[config.mk]
export PLATFORM = asap7
export DESIGN_NAME = result_argmax
export DESIGN_NICKNAME = d
export VERILOG_FILES = /design/src/rtl/result_argmax_pkg.sv /design/src/rtl/result_argmax_max_tracker.sv /design/src/rtl/result_argmax.sv
export SDC_FILE = /design/constraint.sdc
export NUM_CORES = 1
export LEC_CHECK = 0
export BUFFER_PORTS_ARGS = -buffer_cell BUFx2_ASAP7_75t_R
export CAP_MARGIN = 5
export CELL_PAD_IN_SITES_DETAIL_PLACEMENT = 1
export CELL_PAD_IN_SITES_GLOBAL_PLACEMENT = 2
export CORE_MARGIN = 1
export CORE_UTILIZATION = 43
export CORNER = WC
export CTS_BUF_LIST = BUFx4_ASAP7_75t_R
export DETAILED_ROUTE_END_ITERATION = 6
export HOLD_SLACK_MARGIN = 12.0
export PLACE_DENSITY_LB_ADDON = 0.1
export RECOVER_POWER = 25
export SLEW_MARGIN = 30
export SYNTH_ARGS = -nofsm -noshare
export SYNTH_HDL_FRONTEND = slang
export SYNTH_SLANG_ARGS = --single-unit
[constraint.sdc]
# times in ps, capacitances in fF
create_clock -name clk -period 1061 [get_ports clk]
set_input_delay 53.05 -clock clk [delete_from_list [all_inputs] [get_ports clk]]
set_output_delay 53.05 -clock clk [all_outputs]
set_load 1 [all_outputs]
[src/rtl/result_argmax_pkg.sv]
`default_nettype none
// =============================================================================
// result_argmax_pkg : shared defaults and FSM state encoding for result_argmax
// Revision 1.0
// =============================================================================
package result_argmax_pkg;

  localparam int DATA_WIDTH_DEF  = 8;
  localparam int CELL_AMOUNT_DEF = 4;

  typedef enum logic [1:0] {
    COLLECT = 2'd0,
    SCAN    = 2'd1,
    DONE    = 2'd2
  } state_e;

endpackage
`default_nettype wire

[src/rtl/result_argmax_max_tracker.sv]
`default_nettype none
// =============================================================================
// max_tracker : running unsigned maximum with index; strict compare keeps first
// Revision 1.0
// =============================================================================
module max_tracker #(
  parameter int DATA_WIDTH = 8
) (
  input  logic                  clk,
  input  logic                  rst_n,
  input  logic [DATA_WIDTH-1:0] cand_value_i,
  input  logic [DATA_WIDTH-1:0] cand_index_i,
  input  logic                  enable_i,
  input  logic                  clear_i,
  output logic [DATA_WIDTH-1:0] max_value_o,
  output logic [DATA_WIDTH-1:0] max_index_o
);

  logic [DATA_WIDTH-1:0] max_value_q, max_value_d;
  logic [DATA_WIDTH-1:0] max_index_q, max_index_d;

  always_comb begin
    max_value_d = max_value_q;
    max_index_d = max_index_q;
    if (clear_i) begin
      max_value_d = '0;
      max_index_d = '0;
    end else if (enable_i && (cand_value_i > max_value_q)) begin
      // Strictly greater: equal values never displace an earlier index
      max_value_d = cand_value_i;
      max_index_d = cand_index_i;
    end
  end

  always_ff @(posedge clk or negedge rst_n) begin
    if (!rst_n) begin
      max_value_q <= '0;
      max_index_q <= '0;
    end else begin
      max_value_q <= max_value_d;
      max_index_q <= max_index_d;
    end
  end

  assign max_value_o = max_value_q;
  assign max_index_o = max_index_q;

endmodule
`default_nettype wire

[src/rtl/result_argmax.sv]
`default_nettype none
// =============================================================================
// result_argmax : collects a frame of scaled values and reports the argmax
// Revision 1.0
// =============================================================================
module result_argmax
  import result_argmax_pkg::*;
#(
  parameter int DATA_WIDTH  = DATA_WIDTH_DEF,
  parameter int CELL_AMOUNT = CELL_AMOUNT_DEF
) (
  input  logic                  clk,
  input  logic                  rst_n,
  input  logic [DATA_WIDTH-1:0] in_index,
  input  logic [DATA_WIDTH-1:0] in_value,
  input  logic                  in_enable,
  input  logic                  result_ready,
  output logic [DATA_WIDTH-1:0] result_index,
  output logic [DATA_WIDTH-1:0] result_value,
  output logic                  result_valid,
  output logic                  overrun
);

  localparam int                    PTR_W      = (CELL_AMOUNT > 1) ? $clog2(CELL_AMOUNT) : 1;
  localparam logic [DATA_WIDTH-1:0] CELLS      = DATA_WIDTH'(CELL_AMOUNT);
  localparam logic [DATA_WIDTH-1:0] LAST_INDEX = DATA_WIDTH'(CELL_AMOUNT - 1);
  localparam logic [PTR_W-1:0]      LAST_PTR   = PTR_W'(CELL_AMOUNT - 1);

  state_e                state_q, state_d;
  logic [PTR_W-1:0]      ptr_q, ptr_d;
  logic                  valid_q, valid_d;
  logic                  overrun_q, overrun_d;
  logic [DATA_WIDTH-1:0] cells_q [CELL_AMOUNT];
  logic [DATA_WIDTH-1:0] cells_d [CELL_AMOUNT];

  logic                  in_range;
  logic [PTR_W-1:0]      wr_ptr;
  logic                  trk_en, trk_clr;
  logic [DATA_WIDTH-1:0] trk_value, trk_index;

  assign in_range = (in_index < CELLS);
  assign wr_ptr   = in_index[PTR_W-1:0];

  always_comb begin
    state_d   = state_q;
    ptr_d     = ptr_q;
    valid_d   = valid_q;
    overrun_d = overrun_q;
    cells_d   = cells_q;
    trk_en    = 1'b0;
    trk_clr   = 1'b0;

    // No backpressure: anything outside a legal COLLECT write is lost
    if (in_enable && ((state_q != COLLECT) || !in_range)) overrun_d = 1'b1;

    case (state_q)
      COLLECT: begin
        if (in_enable && in_range) begin
          cells_d[wr_ptr] = in_value;
          if (in_index == LAST_INDEX) begin
            state_d = SCAN;
            ptr_d   = '0;
            trk_clr = 1'b1;
          end
        end
      end
      SCAN: begin
        trk_en = 1'b1;
        ptr_d  = ptr_q + 1'b1;
        if (ptr_q == LAST_PTR) begin
          state_d = DONE;
          ptr_d   = '0;
          valid_d = 1'b1;
        end
      end
      DONE: begin
        if (result_ready) begin
          state_d = COLLECT;
          valid_d = 1'b0;
          cells_d = '{default: '0};
        end
      end
      default: state_d = COLLECT;
    endcase
  end

  always_ff @(posedge clk or negedge rst_n) begin
    if (!rst_n) begin
      state_q   <= COLLECT;
      ptr_q     <= '0;
      valid_q   <= 1'b0;
      overrun_q <= 1'b0;
      cells_q   <= '{default: '0};
    end else begin
      state_q   <= state_d;
      ptr_q     <= ptr_d;
      valid_q   <= valid_d;
      overrun_q <= overrun_d;
      cells_q   <= cells_d;
    end
  end

  max_tracker #(
    .DATA_WIDTH (DATA_WIDTH)
  ) u_max_tracker (
    .clk          (clk),
    .rst_n        (rst_n),
    .cand_value_i (cells_q[ptr_q]),
    .cand_index_i (DATA_WIDTH'(ptr_q)),
    .enable_i     (trk_en),
    .clear_i      (trk_clr),
    .max_value_o  (trk_value),
    .max_index_o  (trk_index)
  );

  // Tracker holds the final max through DONE; masking keeps outputs 0 otherwise
  assign result_valid = valid_q;
  assign result_value = valid_q ? trk_value : '0;
  assign result_index = valid_q ? trk_index : '0;
  assign overrun      = overrun_q;

endmodule
`default_nettype wire
[asap7_excerpts/config.mk]
# Some lines of asap7/config.mk
# A value set with ?= is a default, which the design's own settings replace.
export DONT_USE_CELLS          = *x1p*_ASAP7* *xp*_ASAP7*
export DONT_USE_CELLS          += SDF* ICG*
export MIN_ROUTING_LAYER       ?= M2
export MIN_CLK_ROUTING_LAYER   ?= M4
export MAX_ROUTING_LAYER       ?= M7
[asap7_excerpts/tech.lef]
# Some lines of asap7/lef/asap7_tech_1x_201209.lef
LAYER M1
  TYPE ROUTING ;
  DIRECTION VERTICAL ;
  PITCH 0.036 ;
  WIDTH 0.018 ;
END M1
LAYER M2
  TYPE ROUTING ;
  DIRECTION HORIZONTAL ;
  WIDTH 0.018 ;
  PITCH 0.045 0.036 ;
END M2
LAYER M3
  TYPE ROUTING ;
  DIRECTION VERTICAL ;
  PITCH 0.036 ;
  WIDTH 0.018 ;
END M3
LAYER M4
  TYPE ROUTING ;
  DIRECTION HORIZONTAL ;
  PITCH 0.048 ;
  WIDTH 0.024 ;
END M4
LAYER M5
  TYPE ROUTING ;
  DIRECTION VERTICAL ;
  PITCH 0.048 ;
  WIDTH 0.024 ;
END M5
LAYER M6
  TYPE ROUTING ;
  DIRECTION HORIZONTAL ;
  PITCH 0.064 ;
  WIDTH 0.032 ;
END M6
LAYER M7
  TYPE ROUTING ;
  DIRECTION VERTICAL ;
  PITCH 0.064 ;
  WIDTH 0.032 ;
  TYPE ROUTING ;
  DIRECTION VERTICAL ;
END M7
# Some lines of asap7/lef/asap7sc7p5t_28_R_1x_220121a.lef
SITE asap7sc7p5t
  CLASS CORE ;
  SIZE 0.054 BY 0.270 ;
END asap7sc7p5t
[asap7_excerpts/setRC.tcl]
# Some lines of asap7/setRC.tcl
# Resistance in kohm and capacitance in fF, per um of wire. Final timing uses extracted values instead.
set_layer_rc -layer M2 -resistance 4.62311E-02 -capacitance 1.84542E-01
set_layer_rc -layer M3 -resistance 3.63251E-02 -capacitance 1.53955E-01
set_layer_rc -layer M4 -resistance 2.03083E-02 -capacitance 1.89434E-01
set_layer_rc -layer M5 -resistance 1.93005E-02 -capacitance 1.71593E-01
set_layer_rc -layer M6 -resistance 1.18619E-02 -capacitance 1.76146E-01
set_layer_rc -layer M7 -resistance 1.25311E-02 -capacitance 1.47030E-01
set_wire_rc -signal -resistance 3.23151E-02 -capacitance 1.73323E-01
set_wire_rc -clock -resistance 5.13971E-02 -capacitance 1.44549E-01
[asap7_excerpts/cells.lib]
/* Parts of the Liberty data used for synthesis and timing (excerpt, values as in the source).
   Cells: for some kinds of gate, the type with the most total area after synthesis of run 1. It
   also covers part of the worst setup path after synthesis of run 1. Delay tables are given for
   some arcs of that path, cut to the rows and columns near its slews and loads. Of an arc's
   conditions, only those that set its delay on the path are kept. The other tables are samples, cut
   to their first index points. All files have the units and conditions of the first. Everything
   else is left out. */
/* asap7/lib/NLDM/asap7sc7p5t_AO_RVT_SS_nldm_211120.lib.gz */
library (asap7sc7p5t_AO_RVT_SS_nldm_211120) {
  delay_model : table_lookup;
  capacitive_load_unit (1,ff);
  leakage_power_unit : "1pW";
  time_unit : "1ps";
  voltage_unit : "1V";
  nom_temperature : 100;
  nom_voltage : 0.63;
  operating_conditions (PVT_0P63V_100C) {
    process : 1;
    temperature : 100;
    voltage : 0.63;
  }
  lu_table_template (delay_template_7x7_x1) {
    variable_1 : input_net_transition;
    variable_2 : total_output_net_capacitance;
  }
  cell (AO21x1_ASAP7_75t_R) {
    area : 0.08748;
    leakage_power () {
      value : 1595.57;
    }
    pin (Y) {
      direction : output;
      function : "(A1 * A2) + (B)";
    }
    pin (A1) {
      direction : input;
      capacitance : 0.514506;
    }
    pin (A2) {
      direction : input;
      capacitance : 0.528252;
    }
    pin (B) {
      direction : input;
      capacitance : 0.529141;
    }
  }
  cell (AO221x2_ASAP7_75t_R) {
    area : 0.16038;
    pin (Y) {
      direction : output;
      function : "(A1 * A2) + (B1 * B2) + (C)";
      timing () {
        related_pin : "A1";
        timing_sense : positive_unate;
        timing_type : combinational;
        when : "(A2 * !B1 * !B2 * !C)";
        cell_rise (delay_template_7x7_x1) {
          index_1 ("20, 40, 80");
          index_2 ("1.44, 2.88, 5.76");
          values ( \
            "49.2656, 55.8799, 66.9563", \
            "56.2727, 62.9333, 73.9385", \
            "69.4489, 76.0639, 87.0844" \
          );
        }
      }
    }
    pin (A1) {
      direction : input;
      capacitance : 0.436488;
    }
    pin (A2) {
      direction : input;
      capacitance : 0.404571;
    }
    pin (B1) {
      direction : input;
      capacitance : 0.483565;
    }
    pin (B2) {
      direction : input;
      capacitance : 0.450588;
    }
    pin (C) {
      direction : input;
      capacitance : 0.447812;
    }
  }
}
/* asap7/lib/NLDM/asap7sc7p5t_INVBUF_RVT_SS_nldm_220122.lib.gz */
library (asap7sc7p5t_INVBUF_RVT_SS_nldm_211120) {
  lu_table_template (delay_template_7x7_x1) {
    variable_1 : input_net_transition;
    variable_2 : total_output_net_capacitance;
  }
  cell (BUFx6f_ASAP7_75t_R) {
    area : 0.1458;
    pin (Y) {
      direction : output;
      function : "A";
      timing () {
        related_pin : "A";
        timing_sense : positive_unate;
        timing_type : combinational;
        cell_rise (delay_template_7x7_x1) {
          index_1 ("20, 40, 80");
          index_2 ("2.88, 5.76, 11.52, 23.04");
          values ( \
            "26.0903, 29.8465, 36.5101, 49.2132", \
            "32.6793, 36.4116, 43.1712, 55.8653", \
            "41.9632, 45.89, 52.7456, 65.4894" \
          );
        }
      }
    }
    pin (A) {
      direction : input;
      capacitance : 1.11924;
    }
  }
}
/* asap7/lib/NLDM/asap7sc7p5t_OA_RVT_SS_nldm_211120.lib.gz */
library (asap7sc7p5t_OA_RVT_SS_nldm_211120) {
  lu_table_template (delay_template_7x7_x1) {
    variable_1 : input_net_transition;
    variable_2 : total_output_net_capacitance;
  }
  cell (OA211x2_ASAP7_75t_R) {
    area : 0.11664;
    pin (Y) {
      direction : output;
      function : "(A1 * B * C) + (A2 * B * C)";
      timing () {
        related_pin : "B";
        timing_sense : positive_unate;
        timing_type : combinational;
        when : "(A1 * A2 * C)";
        cell_fall (delay_template_7x7_x1) {
          index_1 ("5, 10, 20");
          index_2 ("1.44, 2.88");
          values ( \
            "52.6754, 58.8834", \
            "54.3689, 60.5942", \
            "57.5715, 63.7942" \
          );
        }
      }
    }
    pin (A1) {
      direction : input;
      capacitance : 0.452518;
    }
    pin (A2) {
      direction : input;
      capacitance : 0.481403;
    }
    pin (B) {
      direction : input;
      capacitance : 0.364942;
    }
    pin (C) {
      direction : input;
      capacitance : 0.375156;
    }
  }
}
/* asap7/lib/NLDM/asap7sc7p5t_SEQ_RVT_SS_nldm_220123.lib */
library (asap7sc7p5t_SEQ_RVT_SS_nldm_220123) {
  lu_table_template (delay_template_7x7) {
    variable_1 : input_net_transition;
    variable_2 : total_output_net_capacitance;
  }
  power_lut_template (passive_power_template_7x1) {
    variable_1 : input_transition_time;
  }
  cell (DFFASRHQNx1_ASAP7_75t_R) {
    area : 0.37908;
    leakage_power () {
      value : 4004.39;
    }
    pin (QN) {
      direction : output;
      function : "IQN";
      timing () {
        related_pin : "CLK";
        timing_sense : non_unate;
        timing_type : rising_edge;
        cell_rise (delay_template_7x7) {
          index_1 ("5, 10, 20");
          index_2 ("0.72, 1.44, 2.88");
          values ( \
            "75.4111, 83.5419, 97.0244", \
            "77.2531, 85.3986, 98.8772", \
            "80.9714, 89.1247, 102.605" \
          );
        }
      }
    }
    pin (CLK) {
      direction : input;
      capacitance : 0.433982;
      internal_power () {
        when : "(!D * !RESETN * !SETN * !QN)";
        rise_power (passive_power_template_7x1) {
          index_1 ("5, 10, 20");
          values ( \
            "0.212268, 0.210696, 0.208206" \
          );
        }
      }
    }
    pin (D) {
      direction : input;
      capacitance : 0.527811;
    }
    pin (RESETN) {
      direction : input;
      capacitance : 0.704025;
    }
    pin (SETN) {
      direction : input;
      capacitance : 1.02641;
    }
    ff (IQN,IQNN) {
      clear : "!SETN";
      clocked_on : "CLK";
      next_state : "!D";
      preset : "!RESETN";
    }
  }
}
/* asap7/lib/NLDM/asap7sc7p5t_SIMPLE_RVT_SS_nldm_211120.lib.gz */
library (asap7sc7p5t_SIMPLE_RVT_SS_nldm_211120) {
  lu_table_template (delay_template_7x7_x1) {
    variable_1 : input_net_transition;
    variable_2 : total_output_net_capacitance;
  }
  power_lut_template (power_template_7x7_x1) {
    variable_1 : input_transition_time;
    variable_2 : total_output_net_capacitance;
  }
  cell (AND3x1_ASAP7_75t_R) {
    area : 0.08748;
    pin (Y) {
      direction : output;
      function : "(A * B * C)";
      timing () {
        related_pin : "B";
        timing_sense : positive_unate;
        timing_type : combinational;
        cell_rise (delay_template_7x7_x1) {
          index_1 ("5, 10, 20");
          index_2 ("0.72, 1.44");
          values ( \
            "33.6569, 39.564", \
            "34.9345, 40.8306", \
            "37.3614, 43.2361" \
          );
        }
      }
    }
    pin (A) {
      direction : input;
      capacitance : 0.548668;
    }
    pin (B) {
      direction : input;
      capacitance : 0.511133;
    }
    pin (C) {
      direction : input;
      capacitance : 0.510343;
    }
  }
  cell (NAND2x1_ASAP7_75t_R) {
    area : 0.08748;
    pin (Y) {
      direction : output;
      function : "(!A) + (!B)";
      timing () {
        related_pin : "A";
        timing_sense : negative_unate;
        timing_type : combinational;
        cell_fall (delay_template_7x7_x1) {
          index_1 ("20, 40, 80");
          index_2 ("0.72, 1.44");
          values ( \
            "14.6827, 18.1063", \
            "18.3263, 22.4295", \
            "23.3257, 28.7459" \
          );
        }
      }
    }
    pin (A) {
      direction : input;
      capacitance : 0.924899;
    }
    pin (B) {
      direction : input;
      capacitance : 0.924444;
    }
  }
  cell (NOR2x1_ASAP7_75t_R) {
    area : 0.08748;
    leakage_power () {
      value : 1352.53;
    }
    pin (Y) {
      direction : output;
      function : "(!A * !B)";
      internal_power () {
        related_pin : "B";
        rise_power (power_template_7x7_x1) {
          index_1 ("5, 10, 20");
          index_2 ("0.72, 1.44");
          values ( \
            "0.179063, 0.181669", \
            "0.174262, 0.177388", \
            "0.170389, 0.172932" \
          );
        }
      }
    }
    pin (A) {
      direction : input;
      capacitance : 0.940205;
    }
    pin (B) {
      direction : input;
      capacitance : 0.955654;
    }
  }
  cell (XOR2x2_ASAP7_75t_R) {
    area : 0.16038;
    pin (Y) {
      direction : output;
      function : "(A * !B) + (!A * B)";
      timing () {
        related_pin : "B";
        timing_sense : negative_unate;
        timing_type : combinational;
        when : "A";
        cell_rise (delay_template_7x7_x1) {
          index_1 ("10, 20, 40, 80");
          index_2 ("1.44, 2.88, 5.76");
          values ( \
            "49.7618, 55.7399, 66.0487", \
            "53.2917, 59.2748, 69.5745", \
            "59.9333, 65.8999, 76.2168", \
            "69.838, 75.7896, 86.1243" \
          );
        }
      }
    }
    pin (A) {
      direction : input;
      capacitance : 0.847255;
    }
    pin (B) {
      direction : input;
      capacitance : 0.901156;
    }
  }
}
======== Use of the excerpt's cells after synthesis of run 1 ========
instances and area
  cell type         number  area of all instances (sq um)
  DFFASRHQNx1       48      18.196
  NOR2x1            54      4.724
  AO21x1            42      3.674
  AND3x1            16      1.400
  OA211x2           10      1.166
  XOR2x2            7       1.123
  NAND2x1           11      0.962
  BUFx6f            2       0.292
  AO221x2           1       0.160
  other types (23)  100     8.763
  all cells         291     40.460

======== Slew, load and delay along the worst setup path after synthesis of run 1 ========
Ideal clock, no wire load.
launch
  kind .................................... register to register
  clock arrival at the launching flip-flop .. 0.0 ps
arc by arc
  cell type    pins     edge in and out  slew at the input (ps)  fanout  load capacitance (fF)  cell delay (ps)  arrival at the output (ps)
  DFFASRHQNx1  CLK->QN  rise->rise       0.0                     3       2.57                   92.3             92.3
  BUFx6f       A->Y     rise->rise       57.8                    10      8.31                   43.6             136.0
  NAND2x1      A->Y     rise->fall       27.0                    1       0.36                   14.1             150.1
  OA211x2      B->Y     fall->fall       17.3                    1       0.53                   52.8             202.9
  AO21x1       B->Y     fall->fall       19.8                    3       2.49                   45.3             248.1
  XOR2x2       B->Y     fall->rise       32.7                    2       1.00                   55.7             303.8
  AND4x1       A->Y     rise->rise       17.8                    2       1.19                   46.3             350.1
  AO221x2      A1->Y    rise->rise       29.5                    2       2.91                   59.4             409.4
  BUFx6f       A->Y     rise->rise       34.1                    10      5.11                   33.6             443.1
  AND3x1       B->Y     rise->rise       18.9                    1       0.53                   35.5             478.6
  AO21x2       B->Y     rise->rise       19.2                    1       0.53                   24.1             502.7
end of the path
  arrival ................................. 502.7 ps
  data required time ...................... 1,026.9 ps
  slack ................................... 524.2 ps

==> metrics.md, run 1 <==
| Metric | Value |
|---|---|
| Worst clock skew | 6.317 ps |
| Yosys warns | 1 |
| CP max stage delay | 144 ps |
| Post-layout total power | 183.4 uW |
| GP Congestion | 0.5911 |
| Core Rows | 35 |
| Die Wd | 11.70 um |
| CTS tree | done |
| Post-CTS Resized | 0 |
| Crit path capture type | flip-flop |
| Buffers added on ports | 31 |
| Critical path type | reg2reg |
| CP max stage cell | DFFASRHQNx1 |
| DRC violations left | 0 |
| Unrepaired setup endpoints after global routing | false |
| Htree depth | 2 |
| Critical path peak fanout | 11 |
| Worst endpoint required time | 1118 ps |
| Largest net degree at the start of global routing | 31 |
| Area share of the largest cell type after synthesis | 0.4497 |
| DRT Wirelength | 802 um |
| Vias in the first global route | 2672 |
| DR vias | 2725 |
| Pre-Repair DR Iteration Count | 3 |
| Global-route usage over all layers | 0.07417 |
| Root buffer cell | BUFx4 |
| Fmax | 1431 MHz |
| Area growth syn-to-layout | 16.69% |
| Synthesized instance count | 291 |
| Setup violators final | 0 |
| Die ar. | 136.9 um^2 |
| Fill cells | 658 |
| CP delay by family, top | compound AO/OA/AOI/OAI gates |
| First-pass GRT wire length | 1.308 mm |
| Leakage power | 423.6 nW |
| Skew-Pair Late Insertion Delay | 84 ps |
| PD cells | 3884 mW/mm^2 |
| FF+latch count, synth | 48 |
| Clock period minus worst slack | 699.0 ps |
| Io pins | 38 |
| Final ANT Viol Nets | 0 |
| Drt wl/cell | 1.794 um |
| Clock Tree Buf Depth | 2 |
| TritonCTS Buffers | 5 |
| HPWL Detailed | 596.1 um |
| # diodes | 0 |
| Core footprint | 91.34 um^2 |
| Clock slew at reported path FFs | 40 ps |
| Most frequent cells in the layout | NOR2x1, DFFASRHQNx1, TIEHIx1 |
| DR iter-0 viols | 76 |
| Clock tree sinks | 48 |
| Synthesized area per cell | 0.1390 um^2 |
| Critical path, cell by cell | INVx1, OA211x2, AO21x1, XOR2x2, AND4x1, AOI211x1, NAND2x2, AO21x2 |
| Least-Margin Pin Slew | 207.2 ps |
| Starting density of the core | 0.4429 |
| Final period util | 0.6588 |
| Final hold vios | 0 |
| Hold WC Path Type | in2reg |
| Count of pins over their slew limit | 0 |
| Bufs and invs on worst path | 1 |
| Worst vdd ir | 1042 uV |
| Ys async rst share | 1.000 |
| Maxcap violations | 0 |
| Mapped cell area | 40.46 um^2 |
| Arrival time at the worst endpoint | 756 ps |
| Global route overflow | 0 |
| Area leader, netlist | DFFASRHQNx1 |
| Critical path launch point type | flip-flop |
| Share of layout cells above drive strength 1 | 0.2944 |
| Distinct cells, synth | 32 |
| Die height | 11.70 um |
| Register area share after synthesis | 0.4497 |
| Final TNS setup | 0 ps |
| Synth top area cells | DFFASRHQNx1, NOR2x1, AO21x1 |
| Post-DR vias/cell | 6.096 |
| Nets | 396 |
| Max-Slew Margin vs Limit | 0.3526 |
| Status | completed |
| Main synth FF type | DFFASRHQNx1 |
| Most common cell after layout, fill and taps aside | NOR2x1 |
| Setup Buffers After CTS | 0 |
-- cell usage after synthesis (2+ instances only) --
master	instances
BUFx2	17
OA21x2	4
XOR2x2	7
INVx1	17
AO21x2	10
NOR2x1	54
AOI21x1	6
DFFASRHQNx1	48
AND4x1	4
OA211x2	10
OR4x1	2
AND2x2	13
MAJx2	3
AO21x1	42
BUFx6f	2
OR2x2	5
OR3x1	4
AND3x1	16
OAI21x1	4
NAND2x1	11
-- final timing paths --
check	cells past startpoint	start	end	slack (ps)
setup / recovery	8	ptr_q[1]	u_max_tracker.max_value_o[3]	362
hold reg to reg	1	overrun	overrun	80
setup reg to reg	8	ptr_q[1]	u_max_tracker.max_value_o[3]	362
hold / removal	4	result_ready	state_q[1]	23
max in group asynchronous	4	rst_n	cells_q[5]	873
min in group asynchronous	3	rst_n	ptr_q[0]	25
-- timing repair --
item / in CTS / in global routing
endpoints found under the hold margin: 58 / 0
hold buffers: 13 / 0
setup endpoints to repair: 0 / 0
-- cell families (layout without fill, tap and decap cells) --
| kind of cell | count (synthesis) | after routing | share of synthesized area |
|---|---|---|---|
| buf+inv | 39 | 73 | 0.06270 |
| xor+xnor | 8 | 8 | 0.03171 |
| compound gates | 80 | 80 | 0.1986 |
| flops | 48 | 48 | 0.4497 |
| other cells | 2 | 54 | 0.002162 |
| simple gates | 111 | 111 | 0.2454 |
| fa+ha+maj | 3 | 3 | 0.009730 |
-- per-stage QoR --
step	util	instances	worst slack [ps]	area, um^2	hold slack, ps
after CTS	0.5168	447	363.7	47.21	22.84
after detailed placement	0.4983	426	367.0	45.52	81.78
after global routing	0.5168	447	329.9	47.21	22.34
final	0.5168	447	362.0	47.21	23.04
after global placement	0.4983	426	366.7	45.52	80.52
after floorplan	-	343	524.2	42.73	24.80
-- worst register-to-register path: cells and delay by family, from the launching register on --
kind / cells / stage delay, ps
AO/OA/AOI/OAI: 4 / 266
XOR/XNOR: 1 / 55
buffers and inverters: 1 / 81
flip-flops: 1 / 144
AND/OR/NAND/NOR: 2 / 130
-- routing by layer --
layer,routed length [um],vias to the layer above,global-route usage
M4,59,25,0.01734
M1,-,1079,-
M5,28,0,0.02161
M7,0,-,0
M3,375,112,0.1426
M2,339,1509,0.1826
M6,0,0,0
-- sequential cells by signal, summed over array words and instances, names as in the netlist --
| signal | cells |
|---|---|
| u_max_tracker.max_index_o | 2 |
| overrun | 1 |
| u_max_tracker.max_value_o | 8 |
| state_q | 2 |
| result_valid | 1 |
| ptr_q | 2 |
| cells_q | 32 |
-- power breakdown --
part	internal, mW	leakage (nW)	switching, mW	total [mW]
Sequential	0.0524	108	0.0148	0.0673
Combinational	0.0527	304	0.0414	0.0944
Clock	0.00767	11.8	0.0140	0.0217
Total	0.113	424	0.0702	0.183
-- area by class of cell --
class / count / area, um^2 / share of cell area
multi-input combinational: 202 / 19.64 / 0.4160
sequential: 48 / 18.20 / 0.3854
clock inverter: 3 / 0.2333 / 0.004941
tie: 54 / 2.362 / 0.05003
tap: 70 / 2.041 / 0.04324
inverter: 18 / 0.8019 / 0.01699
timing repair buffer: 47 / 3.426 / 0.07258
clock buffer: 5 / 0.5103 / 0.01081
(Power assumes the default switching activity.)
==> run 2, diff against run 1 <==
Settings changed: CORE_UTILIZATION 43 to 40.
Clock period 1061 ps to 695 ps, I/O delays scaled along.
==> metrics.md, run 2 (synthesis gave the netlist of run 1 again) <==
| Metric | Value |
|---|---|
| Switching power | 109.3 uW (+56%) |
| Clock slew at reported path FFs | 43 ps (+2 ps) |
| Count of pins over their slew limit | 0 (unchanged) |
| DRC violations left | 0 (unchanged) |
| Final ANT Viol Nets | 0 (unchanged) |
| CTS tree | done |
| DR iter-0 viols | 64 (-16%) |
| Max FFs per register | 32 (unchanged) |
| RR Startpoint | ptr_q[0] |
| Worst clock skew | 7.156 ps (+0.8386 ps) |
| Max-Slew Margin vs Limit | 0.3876 (+0.03497) |
| Leakage power | 441.3 nW (+4.2%) |
| Fmax | 1666 MHz (+16%) |
| Clock tree sinks | 48 (unchanged) |
| Clock period minus worst slack | 600.2 ps (-98.75 ps) |
| Comb pwr share | 0.531 (+0.016) |
| GP Congestion | 0.5254 (-11%) |
| Pre-Repair DR Iteration Count | 3 (unchanged) |
| Starting density of the core | 0.4167 (-0.02627) |
| Worst vdd ir | 1810 uV (+74%) |
| DR vias | 2760 (+1.3%) |
| # diodes | 0 (unchanged) |
| Setup violators final | 0 (unchanged) |
| PD cells | 5887 mW/mm^2 (+52%) |
| Setup ws final | 94.78 ps (-267.2 ps) |
| Share of layout cells above drive strength 1 | 0.3197 (+0.02526) |
| M3 Wirelength | 380 um (+1.3%) |
| Core Rows | 36 (+2.9%) |
| First-pass GRT wire length | 1.345 mm (+2.8%) |
| Most common cell after layout, fill and taps aside | BUFx2 |
| Biggest register | cells_q |
| Setup Buffers After CTS | 0 (unchanged) |
| Die Wd | 12.06 um (+3.1%) |
| Global-route usage over all layers | 0.07101 (-0.003159) |
| Sw frac | 0.3834 (+0.0006035) |
| Int Power | 175.3 uW (+55%) |
| Final TNS setup | 0 ps (unchanged) |
| Critical path launch point type | flip-flop |
| Fill cells | 680 (+3.3%) |
| Nets | 410 (+3.5%) |
| HPWL Detailed | 607.7 um (+1.9%) |
| Origin of the worst setup path | ptr_q[0] |
| Least-Margin Pin Slew | 196.0 ps (-11.19 ps) |
| Sequential share of power | 0.345 (-0.022) |
| Wire length on M2 | 370 um (+9.1%) |
| Drt wl/cell | 1.771 um (-1.3%) |
| Final hold vios | 0 (unchanged) |
| Place WS | 101.7 ps (-265.3 ps) |
| Clock Tree Buf Depth | 2 (unchanged) |
| Clock Power Share | 0.124 (+0.006) |
| Wire length on M4 | 41 um (-31%) |
| TritonCTS Buffers | 5 (unchanged) |
| Post-layout total power | 285.1 uW (+55%) |
| Root buffer cell | BUFx4 |
| Die ar. | 145.4 um^2 (+6.2%) |
| Unrepaired setup endpoints after global routing | false |
| Skew-Pair Late Insertion Delay | 86 ps (+2 ps) |
| Htree depth | 2 (unchanged) |
| Critical path type | reg2reg |
| Io pins | 38 (unchanged) |
| Vias in the first global route | 2801 (+4.8%) |
| Arrival time at the worst endpoint | 657 ps (-99 ps) |
| Critical path peak fanout | 30 (+19) |
| Worst endpoint required time | 752 ps (-367 ps) |
| Worst hold start | result_ready |
| Hold WC Path Type | in2reg |
| Status | completed |
| Buffers added on ports | 31 (unchanged) |
| Maxcap violations | 0 (unchanged) |
| Area growth syn-to-layout | 19.68% |
| DRT Wirelength | 820 um (+2.2%) |
| Global route overflow | 0 (unchanged) |
| Final period util | 0.8636 (+0.2048) |
| Die height | 12.06 um (+3.1%) |
| Post-DR vias/cell | 5.961 (-2.2%) |
| Crit path capture type | flip-flop |
| Post-CTS Resized | 0 (unchanged) |
| Most frequent cells in the layout | BUFx2, NOR2x1, DFFASRHQNx1, TIEHIx1, AO21x1 |
| Core footprint | 97.10 um^2 (+6.3%) |
| Largest net degree at the start of global routing | 31 (unchanged) |
run 2: cell types whose count changed in the layout (fill, tap and decap cells not counted), sizes merged:
cell / change
BUF: +14
run 2: area by class of cell:
cell class                      count  area (um^2)  area share
Clock buffer                        5       0.5103     0.01054
Clock inverter                      3       0.2916    0.006022
Inverter                           18       0.8019     0.01656
Multi-Input combinational cell    202        19.64      0.4056
Sequential cell                    48        18.20      0.3758
Tap cell                           72        2.100     0.04336
Tie cell                           54        2.362     0.04878
Timing Repair Buffer               61        4.520     0.09335
run 2: path summary, 6_finish.rpt:
kind                                           endpoint  slack (ps)  depth (start not counted)
max                        u_max_tracker.max_value_o[2]          95                         10
min                                          state_q[1]          24                          5
max reg2reg                u_max_tracker.max_value_o[2]          95                         10
min reg2reg                                     overrun          81                          1
max in group asynchronous                    state_q[0]         593                          4
min in group asynchronous                   cells_q[30]          30                          4
run 2: power groups by stage:
stage	Clock (mW)	Combinational, mW	Sequential, mW
after detailed placement	0	0.146	0.103
after global placement	0	0.145	0.103
after CTS	0.0360	0.148	0.101
after floorplan	0	0.139	0.0971
after global routing	0.0378	0.160	0.100
final	0.0354	0.151	0.0984
run 2: stage by stage:
stage	cells	area [um^2]	hold slack [ps]	utilization
after floorplan	343	42.73	6.502	-
after global placement	430	45.77	65.17	0.4713
after detailed placement	430	45.77	64.86	0.4713
after CTS	461	48.25	23.09	0.4968
after global routing	463	48.42	24.67	0.4986
final	463	48.42	23.59	0.4986
run 2: critical path: stages (launching register included):
cell	delay, ps
DFFASRHQNx1	94
BUFx5	63
INVx2	52
AOI21x1	26
AO21x1	48
XOR2x2	59
AND4x1	46
AOI211x1	64
BUFx2	63
AND3x1	33
AOI21x1	18
run 2: metal layers:
layer	share of wire	GRT usage
M2	0.45	0.1716
M3	0.46	0.1383
M4	0.050	0.01575
M5	0.033	0.02132
M6	0	0
M7	0	0
run 2: timing repair:
item                                    CTS  global route
hold buffers                             23             0
endpoints found under the hold margin    54             0
endpoints found under the setup margin    0             0
==> run 3, diff against run 2 <==
Settings changed: ABC_AREA set to 1.
==> metrics.md, run 3 <==
| Metric | Value |
|---|---|
| Ys async rst share | 1.000 (unchanged) |
| Setup ws final | 93.90 ps (-0.8741 ps) |
| Leakage power | 616.5 nW (+40%) |
| Int Power | 89.20 uW (-49%) |
| Pre-Repair DR Iteration Count | 3 (unchanged) |
| Maxcap violations | 0 (unchanged) |
| Arrival time at the worst endpoint | 682 ps (+25 ps) |
| Core footprint | 142.4 um^2 (+47%) |
| DR vias | 3977 (+44%) |
| Die Wd | 14.01 um (+16%) |
| Final hold vios | 0 (unchanged) |
| Setup violators final | 0 (unchanged) |
| Most frequent cells in the layout | NAND2x1, INVx1, OAI21x1 |
| Starting density of the core | 0.4054 (-0.01125) |
| Buffers added on ports | 31 (unchanged) |
| Die height | 14.01 um (+16%) |
| Fmax | 1664 MHz (-0.15%) |
| Synth top area cells | DFFASRHQNx1, NAND2x1, OAI21x1 |
| Distinct cells, synth | 28 (-13%) |
| Global-route usage over all layers | 0.07839 (+0.007378) |
| Least-Margin Pin Slew | 191.8 ps (-4.176 ps) |
| Place WS | 90.88 ps (-10.83 ps) |
| Fill cells | 995 (+46%) |
| Most common cell after layout, fill and taps aside | NAND2x1 |
| Hold WC Path Type | in2reg |
| Io pins | 38 (unchanged) |
| # diodes | 0 (unchanged) |
| Status | completed |
| DRT Wirelength | 1.188 mm (+45%) |
| Clock tree sinks | 48 (unchanged) |
| Nets | 571 (+39%) |
| Max-Slew Margin vs Limit | 0.4007 (+0.01305) |
| Top-count cell post-synth | NAND2x1 |
| Comb pwr share | 0.403 (-0.128) |
| PD cells | 2554 mW/mm^2 (-57%) |
| Final period util | 0.8649 (+0.001258) |
| Final ANT Viol Nets | 0 (unchanged) |
| Die ar. | 196.4 um^2 (+35%) |
| Max FFs per register | 32 (unchanged) |
| CTS tree | done |
| Area growth syn-to-layout | 9.368% |
| Clock slew at reported path FFs | 45 ps (+3 ps) |
| Drt wl/cell | 1.856 um (+4.8%) |
| Worst vdd ir | 857.7 uV (-53%) |
| Area occupied by multi-input gates | 31.41 um^2 (+60%) |
| Final TNS setup | 0 ps (unchanged) |
| Post-DR vias/cell | 6.214 (+4.2%) |
| First-pass GRT wire length | 1.932 mm (+44%) |
| Global route overflow | 0 (unchanged) |
| Biggest register | cells_q |
| Area share of the largest cell type after synthesis | 0.3152 (-0.1346) |
| HPWL Detailed | 922.6 um (+52%) |
| Sw frac | 0.4431 (+0.05971) |
| Mapped cell area | 57.74 um^2 (+43%) |
| Unrepaired setup endpoints after global routing | false |
| Critical path type | reg2reg |
| Crit path capture type | flip-flop |
| Register area share after synthesis | 0.3152 (-0.1346) |
| Synthesized instance count | 472 (+62%) |
| Sequential cell area | 18.20 um^2 (unchanged) |
| Worst clock skew | 6.296 ps (-0.8596 ps) |
| Commonest cells post-synth | NAND2x1, INVx1, OAI21x1 |
| Root buffer cell | BUFx4 |
| Vias in the first global route | 3864 (+38%) |
| Hold buffers post-CTS | 14 (-39%) |
| Largest net degree at the start of global routing | 35 (+13%) |
| Area leader, netlist | DFFASRHQNx1 |
| Critical path peak fanout | 10 (-67%) |
| Skew-Pair Late Insertion Delay | 88 ps (+2 ps) |
| Clock Power Share | 0.213 (+0.089) |
| FF+latch count, synth | 48 (unchanged) |
| Worst endpoint required time | 776 ps (+24 ps) |
| DRC violations left | 0 (unchanged) |
| Clock period minus worst slack | 601.1 ps (+0.8741 ps) |
| Core Rows | 44 (+22%) |
| Post-CTS Resized | 0 (unchanged) |
| Switching power | 71.46 uW (-35%) |
| Sequential share of power | 0.384 (+0.039) |
| Share of layout cells above drive strength 1 | 0.1449 (-0.1748) |
| Htree depth | 2 (unchanged) |
| Count of pins over their slew limit | 0 (unchanged) |
| GP Congestion | 0.5508 (+4.8%) |
| Synthesized area per cell | 0.1223 um^2 (-12%) |
| Clock Tree Buf Depth | 2 (unchanged) |
| TritonCTS Buffers | 5 (unchanged) |
| DR iter-0 viols | 69 (+7.8%) |
| Critical path launch point type | flip-flop |
| Setup Buffers After CTS | 0 (unchanged) |
| Main synth FF type | DFFASRHQNx1 |
| Yosys warns | 1 (unchanged) |
run 3: final timing paths:
| kind | from | endpoint | slack [ps] | depth (start not counted) |
|---|---|---|---|---|
| max in group asynchronous | rst_n | u_max_tracker.max_value_o[7] | 564 | 6 |
| setup reg to reg | ptr_q[1] | u_max_tracker.max_value_o[4] | 94 | 10 |
| hold reg to reg | overrun | overrun | 81 | 1 |
| hold / removal | in_value[4] | cells_q[12] | 23 | 5 |
| setup / recovery | ptr_q[1] | u_max_tracker.max_value_o[4] | 94 | 10 |
| min in group asynchronous | rst_n | result_valid | 37 | 5 |
run 3: area by class of cell:
| type | count | area share |
|---|---|---|
| multi-input cells | 307 | 0.4973 |
| repair buffers | 57 | 0.06834 |
| clock buffers | 5 | 0.008081 |
| clock inverters | 3 | 0.003463 |
| inverters | 78 | 0.05657 |
| well taps | 88 | 0.04064 |
| tie cells | 54 | 0.03740 |
| flip-flops and latches | 48 | 0.2882 |
run 3: critical path: stages, from the launching register on:
cell and delay (ps):
DFFASRHQNx1 169, BUFx2 87, OAI21x1 29, AOI21x1 37
OAI21x1 26, NAND2x1 27, NOR2x1 25, NAND2x1 34
OAI21x1 70, NAND3x1 62, OAI21x1 24
run 3: routing by layer:
layer	global-route usage	vias up	routed length, um
M3	0.1487	131	554
M7	0	-	0
M1	-	1587	-
M5	0.01995	0	25
M6	0	0	0
M4	0.01830	23	57
M2	0.1952	2236	550
run 3: per-stage QoR:
stage / total power, mW / util / instance area (um^2) / std cells / hold slack (ps)
after floorplan: 0.1260 / - / 60.01 / 524 / 6.502
after global placement: 0.1270 / 0.4291 / 61.10 / 615 / 80.26
after detailed placement: 0.1275 / 0.4291 / 61.10 / 615 / 81.95
after CTS: 0.1627 / 0.4413 / 62.85 / 637 / 20.41
after global routing: 0.1697 / 0.4434 / 63.15 / 640 / 21.08
final: 0.1613 / 0.4434 / 63.15 / 640 / 23.30
run 3: power groups by stage:
stage / Clock (mW) / Sequential (mW) / Combinational, mW
final: 0.0343 / 0.0620 / 0.0650
after CTS: 0.0354 / 0.0621 / 0.0652
after global routing: 0.0376 / 0.0626 / 0.0695
after floorplan: 0 / 0.0604 / 0.0656
after global placement: 0 / 0.0635 / 0.0635
after detailed placement: 0 / 0.0636 / 0.0639
run 3: kinds of logic (layout without fill, tap and decap cells):
family | after synthesis | count (layout) | synth area share
flip-flops | 48 | 48 | 0.3152
AND/OR/NAND/NOR | 213 | 213 | 0.3553
other | 2 | 54 | 0.001515
buffers and inverters | 115 | 143 | 0.1394
AO/OA/AOI/OAI | 94 | 94 | 0.1886
